==> config.mk <==
export PLATFORM = asap7
export DESIGN_NAME = register_file_master
export DESIGN_NICKNAME = d
export VERILOG_FILES = /design/src/rtl/register_file_pkg.sv /design/src/rtl/register_file_master_rsp_slot.sv /design/src/rtl/register_file_master.sv
export SDC_FILE = /design/constraint.sdc
export NUM_CORES = 1
export LEC_CHECK = 0
export BUFFER_PORTS_ARGS = -buffer_cell BUFx2_ASAP7_75t_R
export CAP_MARGIN = 20
export CORE_UTILIZATION = 40
export CORNER = TC
export DETAILED_ROUTE_END_ITERATION = 8
export GPL_TIMING_DRIVEN = 0
export PLACE_DENSITY = 0.8
export SKIP_CTS_REPAIR_TIMING = 1
export SYNTH_ARGS = -nofsm -noshare
export SYNTH_HDL_FRONTEND = slang
export SYNTH_SLANG_ARGS = --single-unit
export TNS_END_PERCENT = 50
==> constraint.sdc <==
# times in ps, capacitances in fF
create_clock -name clk -period 230 [get_ports clk]
set_input_delay 34.5 -clock clk [delete_from_list [all_inputs] [get_ports clk]]
set_output_delay 34.5 -clock clk [all_outputs]
set_load 1 [all_outputs]
==> src/rtl/register_file_pkg.sv <==
// Shared widths, depth and FSM state type for the register-file bus master.
package register_file_pkg;

    localparam int DEFAULT_WIDTH1 = 32;
    localparam int DEFAULT_WIDTH2 = 5;
    localparam int DEPTH          = 1 << DEFAULT_WIDTH2;

    typedef enum logic [1:0] {
        IDLE  = 2'd0,
        WRITE = 2'd1,
        READ  = 2'd2
    } state_t;

endpackage

==> src/rtl/register_file_master_rsp_slot.sv <==
// Single-entry read-response holding register with valid/ready handshake.
module register_file_master_rsp_slot #(
    parameter int WIDTH = 32
) (
    input  logic             clk,
    input  logic             reset,
    input  logic             load,
    input  logic [WIDTH-1:0] load_data,
    input  logic             ready,
    output logic             valid,
    output logic [WIDTH-1:0] data
);

    // NOTE: the data register is reset too, because the response port has a defined reset value.
    always_ff @(posedge clk) begin
        if (reset) begin
            valid <= 1'b0;
            data  <= '0;
        end else if (load) begin
            valid <= 1'b1;
            data  <= load_data;
        end else if (ready) begin
            valid <= 1'b0;
        end
    end

endmodule

==> src/rtl/register_file_master.sv <==
// Burst initiator for the sel/wr/addr/wdata/rdata register-file bus.
// Optional beat counters (wr_count/rd_count) when REGISTER_FILE_MASTER_STATS_EN is defined.
module register_file_master
    import register_file_pkg::*;
#(
    parameter int WIDTH1 = DEFAULT_WIDTH1,
    parameter int WIDTH2 = DEFAULT_WIDTH2
) (
    input  logic              clk,
    input  logic              reset,
    input  logic              cmd_valid,
    output logic              cmd_ready,
    input  logic              cmd_wr,
    input  logic [WIDTH2-1:0] cmd_addr,
    input  logic [WIDTH2-1:0] cmd_len,
    input  logic              wd_valid,
    output logic              wd_ready,
    input  logic [WIDTH1-1:0] wd_data,
    output logic              rsp_valid,
    input  logic              rsp_ready,
    output logic [WIDTH1-1:0] rsp_data,
    output logic              done,
    output logic              sel,
    output logic              wr,
    output logic [WIDTH2-1:0] addr,
    output logic [WIDTH1-1:0] wdata,
    input  logic [WIDTH1-1:0] rdata
`ifdef REGISTER_FILE_MASTER_STATS_EN
    ,
    output logic [15:0]       wr_count,
    output logic [15:0]       rd_count
`endif
);

    state_t            state;
    logic [WIDTH2-1:0] addr_q;
    logic [WIDTH2-1:0] remaining;
    logic              issue;

    assign issue = !rsp_valid || rsp_ready;
    assign addr  = addr_q;
    assign wdata = wd_data;

    // NOTE: every output gets a default before the case so no path leaves a latch behind.
    always_comb begin
        cmd_ready = 1'b0;
        wd_ready  = 1'b0;
        sel       = 1'b0;
        wr        = 1'b0;
        case (state)
            IDLE:  cmd_ready = !rsp_valid;
            WRITE: begin
                wd_ready = 1'b1;
                wr       = 1'b1;
                sel      = wd_valid;
            end
            READ:  sel = issue;
            default: ;
        endcase
    end

    // NOTE: all state uses non-blocking assignments so every register sees pre-edge values.
    always_ff @(posedge clk) begin
        if (reset) begin
            state     <= IDLE;
            addr_q    <= '0;
            remaining <= '0;
            done      <= 1'b0;
        end else begin
            done <= 1'b0;
            case (state)
                IDLE: begin
                    if (cmd_valid && cmd_ready) begin
                        addr_q    <= cmd_addr;
                        remaining <= cmd_len;
                        state     <= cmd_wr ? WRITE : READ;
                    end
                end
                WRITE, READ: begin
                    // sel marks a real bus beat in either direction
                    if (sel) begin
                        addr_q    <= addr_q + WIDTH2'(1);
                        remaining <= remaining - WIDTH2'(1);
                        if (remaining == '0) begin
                            state <= IDLE;
                            done  <= 1'b1;
                        end
                    end
                end
                default: state <= IDLE;
            endcase
        end
    end

    register_file_master_rsp_slot #(
        .WIDTH(WIDTH1)
    ) u_rsp_slot (
        .clk      (clk),
        .reset    (reset),
        .load     (sel && !wr),
        .load_data(rdata),
        .ready    (rsp_ready),
        .valid    (rsp_valid),
        .data     (rsp_data)
    );

`ifdef REGISTER_FILE_MASTER_STATS_EN
    always_ff @(posedge clk) begin
        if (reset) begin
            wr_count <= '0;
            rd_count <= '0;
        end else begin
            if (sel && wr && wr_count != 16'hFFFF)
                wr_count <= wr_count + 16'd1;
            if (sel && !wr && rd_count != 16'hFFFF)
                rd_count <= rd_count + 16'd1;
        end
    end
`endif

endmodule

-- Word level (Yosys, flattened, before mapping)
Cells that the tools add are included.
- output and inout bits: 75
- input bits: 80
- word-level logic and storage cells: 45
- bits in registers: 46
- multiplexer cells: 17
- equal/unequal tests: 5
- add/sub/neg operators: 2
- bitwise logic cells: 2
- reductions and logical operators: 13
- operators by type and width (cell ; count):
    5-bit two-way mux ; 4
    5-bit case mux with 2 select lines ; 2
    2-bit two-way mux ; 4
    2-bit inequality test (second input constant) ; 3
    3-bit AND reduction ; 2
    5-bit by 1-bit adder with 5-bit output (second input constant) ; 1
    5-bit zero test ; 1
    1-bit two-way mux ; 5
    5-bit by 1-bit subtractor with 5-bit output (second input constant) ; 1
    2-bit case mux with 2 select lines ; 1
    2-bit nonzero test ; 2
    3-bit OR reduction ; 1
    2-bit by 1-bit == test with 1-bit output (second input constant) ; 1
    2-bit == test (second input constant) ; 1
    1-bit logical AND ; 2
    1-bit zero test ; 2
    2-bit zero test ; 1
    1-bit inverter ; 2
    1-bit case mux with 2 select lines ; 1
    2-bit OR reduction ; 1
    1-bit logical OR ; 1

-- Longest topological paths before layout
- depth after elaboration: 5
- gate-level depth with buffers: 9

-- Modules after synthesis
Synthesis repeated with hierarchy kept, for this count alone.
- cells, all modules: 323
- area, all modules: 38.768 um2
- by module, submodules not included (module ; times used ; cells each ; area an instance (um2)):
    register_file_master_rsp_slot ; 1 ; 175 ; 22.089
    register_file_master ; 1 ; 148 ; 16.680

-- Worst setup path before layout
No wires, ideal clock.
- path type: flip-flop to flip-flop
- from: register state[1]
- to: register addr_q[4], in the netlist addr[4]
- path slack: -39.1 ps
- arrival: 247.5 ps
- buffers on the path: 4
- setup time: 21.6 ps
- cell stages (with the launch flop): 10
- cells stage by stage: DFFHQNx1 BUFx6f INVx2 OA211x2 BUFx6f AO221x1 BUFx6f BUFx12f AO21x1 AOI21x1
- cells in the longest elaborated chain, start to end: 5
- elaborated cells on any way between the ends: 12
- ends and longest elaborated chain (what ; RTL line ; RTL):
    from (decl) ; register_file_master.sv:35 ; state_t state;
    from (signal assigned) ; register_file_master.sv:76 ; state <= cmd_wr ? WRITE : READ;
    branches (longest 5 deep; another with 3-bit AND reduction) ; -- ;
    to (signal assigned) ; register_file_master.sv:74 ; addr_q <= cmd_addr;
    to (signal assigned) ; register_file_master.sv:82 ; addr_q <= addr_q + WIDTH2'(1);
    to (decl) ; register_file_master.sv:36 ; logic [WIDTH2-1:0] addr_q;
Several ways; the timed one is not identified.
A chain may end at the register's enable or synchronous reset.

-- Worst setup path after layout
- from: register state[1]
- to: output sel
- cells in the longest elaborated chain, start to end: 2
- elaborated cells on any way between the ends: 3
- ends and longest elaborated chain (what ; RTL line ; RTL):
    2-bit == test or 2-bit by 1-bit == test with 1-bit output (tied branches) ; register_file_master.sv:50 ; case (state)
    1-bit case mux with 2 select lines (*) ; register_file_master.sv:50 ;
    to (decl) ; register_file_master.sv:23 ; output logic sel,
Every way passes the cells marked *; elsewhere a longest branch is shown, timed or not.

==> metrics.yaml <==
timing:
  worst_slack_ps: -45.3
  final_min_period_ps: 275
  maxSlewViolCount: 0
  final_setup_violating_endpoints: 43
  layout_worst_path_cycle_share_pct: 120
  finClkSkew_ps: 5.38
  fmax_ghz: 3.63
  final-hold-violation-count: 0
  max-slew-margin-rel_pct: 81.5
  grt_setup_unrepaired: "true"
  worstMarginPinSlew_ps: 59.1
floorplanning:
  area_of_the_core_region_um2: 80.8
  boundaryPins: 155
  initial_utilization_pct: 41.4
  chipHeight_um: 11.2
  fp.dieW_um: 11.2
  num_rows: 33
  die_area_um2: 124
critical_path:
  timing.critical_path.cells: "BUFx6f, INVx3, OA211x2, AO21x1, BUFx3"
  worstPathRequired_ps: 196
  critical_path.endpoint_type: "primary output"
  crit_path_top_delay_cell: "DFFHQNx1"
  criticalPathCategory: "flop to primary output"
  critical-path-top-delay-family: "compound AO/OA/AOI/OAI gates"
  crit_arrival_ps: 241
  worstPathMaxFanout: 7
  critical_path_buf_inv_count: 3
  kind_of_launch_point_of_the_worst_setup_path: "flop"
  critical_path.max_stage_delay_ps: 62
global_route:
  grt_remaining_overflow: 0
  number_of_global_route_vias_before_repair: 2737
  grt_start_max_net_pins: 16
  globalRouteTotalUtil_pct: 7.44
  grt_pass1_wl_um: 1210
synth:
  syn_avg_cell_area_um2: 0.120
  synth_common_cells: "BUFx2 (46), DFFHQNx1 (46), INVx1 (43)"
  yosysTopAreaCell: "DFFHQNx1"
  synth_instances: 278
  yosysUniqueCellTypes: 25
  synth_async_sr_flop_share_pct: 0
  synth_top_cells_by_area: "DFFHQNx1 (40%), OA211x2 (12%), BUFx2 (10%)"
  netlist_area_um2: 33.5
  synth_nets: 358
  synth_seq_area_share_pct: 40.1
  synth_top_cell_area_share_pct: 40.1
  number_of_register_bits_inferred_by_synthesis: 46
  yosys_warnings: 1
  synth_ff_type: "DFFHQNx1"
outcome:
  status: "complete, but fails checks"
  failed_checks: "setup timing"
final_layout:
  insertedDiodeCount: 0
  layout.nets: 506
  multi_input_area_um2: 14.2
  fill_cells: 456
  flow.area_growth_from_synthesis_pct: 41.1
  final_cell_area_um2: 47.2
  area.sequential_um2: 13.4
  final_layout_size_suffix_gt1_share_pct: 63.7
routing:
  wl_m2_um: 271
  drt-wirelength-per-cell_um: 1.66
  ant_nets: 0
  avgViaCountPerCell: 5.98
  drc: 0
  iter_0_drt_violations: 60
  drt_pass1_iterations: 3
  wl_m3_um: 356
  vias: 2948
  detail_route.wirelength_um: 816
  route.m4.wl_um: 128
clock_tree:
  cts.htree.levels: 2
  clockRootBuffer: "BUFx2"
  clk_pin_slew_worst_paths_ps: 46
  cts-root-to-sink-buffers: 2
  tritoncts_clock_tree: "done"
  worstSkewPairLatency_ps: 56
  clock_sink_count: 46
  tritoncts.num_buffers: 5
pwr:
  powerDensity_nw_per_um2: 14200
  vdd.ir_drop.worst_uv: 4660
  power.switching_mw: 0.204
  net_sw_share_pct: 30.4
  totalPowerFinal_mw: 0.672
  internal_power_consumption_mw: 0.468
  power.share.sequential_pct: 43.7
  leakage_nw: 45.6
  combinationalPowerShare_pct: 37.1
  clock_power_share_pct: 19.2
placed_design:
  routabilityCongestion: 0.510
  io_buffer_count: 121
  dpl_cell_area_um2: 44.3
  dpl.hpwl_um: 635
  pre_cts_slack_ps: -46.8
flow_run:
  cap_violations: 0
min_path:
  class_of_the_most_critical_hold_timing_path: "input pin to flop"
flip-flops by register name, indices dropped and copies added (netlist names):
register / count
addr: 5
done: 1
remaining: 5
state: 2
u_rsp_slot.data: 32
u_rsp_slot.valid: 1
metal layers:
metal | GRT usage, % | up-vias | part of all wire, %
M1 | - | 1177 | -
M2 | 15.5 | 1453 | 33
M3 | 13.7 | 242 | 44
M4 | 4.08 | 76 | 16
M5 | 3.39 | 0 | 7.2
M6 | 0 | 0 | 0
M7 | 0 | - | 0
through the flow:
stage | utilization [%] | hold slack [ps] | TNS [ps] | instances
3_3_place_gp | 54.7 | 65.4 | -659 | 465
5_1_grt | 58.4 | 6.01 | -1115 | 493
2_1_floorplan | - | 46.6 | -213 | 278
6_report | 58.4 | 9.56 | -786 | 493
4_1_cts | 55.7 | -4.75 | -1050 | 473
3_5_place_dp | 54.7 | 66.1 | -792 | 465
worst paths after layout:
check                                   from           end  slack [ps]  cells after the start
worst min register to register  remaining[2]  remaining[2]          67                      2
worst min-delay path             cmd_addr[4]       addr[4]          10                      4
worst max-delay path                state[1]           sel         -45                      5
worst max register to register      state[1]       addr[4]         -40                      8
cell families after synthesis:
family | synth area share [%]
flip-flops | 40.1
buffers and inverters | 18.2
AO/OA/AOI/OAI | 24.8
XOR/XNOR | 0.958
AND/OR/NAND/NOR | 16.1
placed cells by master, fill, tap and decap left out, drive strengths merged, types with 5 or more instances in the layout:
master,count
BUF,197
DFFHQN,46
INV,46
OA211,34
OR2,33
AO21,19
AND3,8
NOR2,7
AO32,6
OAI21,6
AOI21,5
power groups by stage:
stage	clock (mW)	sequential [mW]	combinational (mW)
after CTS	0.131	0.294	0.220
after global routing	0.137	0.296	0.261
after global placement	0	0.305	0.217
after detailed placement	0	0.305	0.220
after floorplan	0	0.304	0.154
final	0.129	0.294	0.249
worst reg2reg max path: cells and delay by family (launching register included):
family / cells / stage delay [ps]
simple gates: 1 / 38
xor+xnor: 1 / 46
buf+inv: 4 / 73
flops: 1 / 62
compound gates: 2 / 36
cell type report:
class,instances,share of cell area [%]
clock buffers,6,1.20
repair buffers,141,22.9
clock inverters,2,0.401
plain buffers,50,8.80
well taps,66,4.07
inverters,44,4.14
multi-input cells,138,30.1
flip-flops and latches,46,28.4
Note: power is estimated with default switching activity, not from simulation.
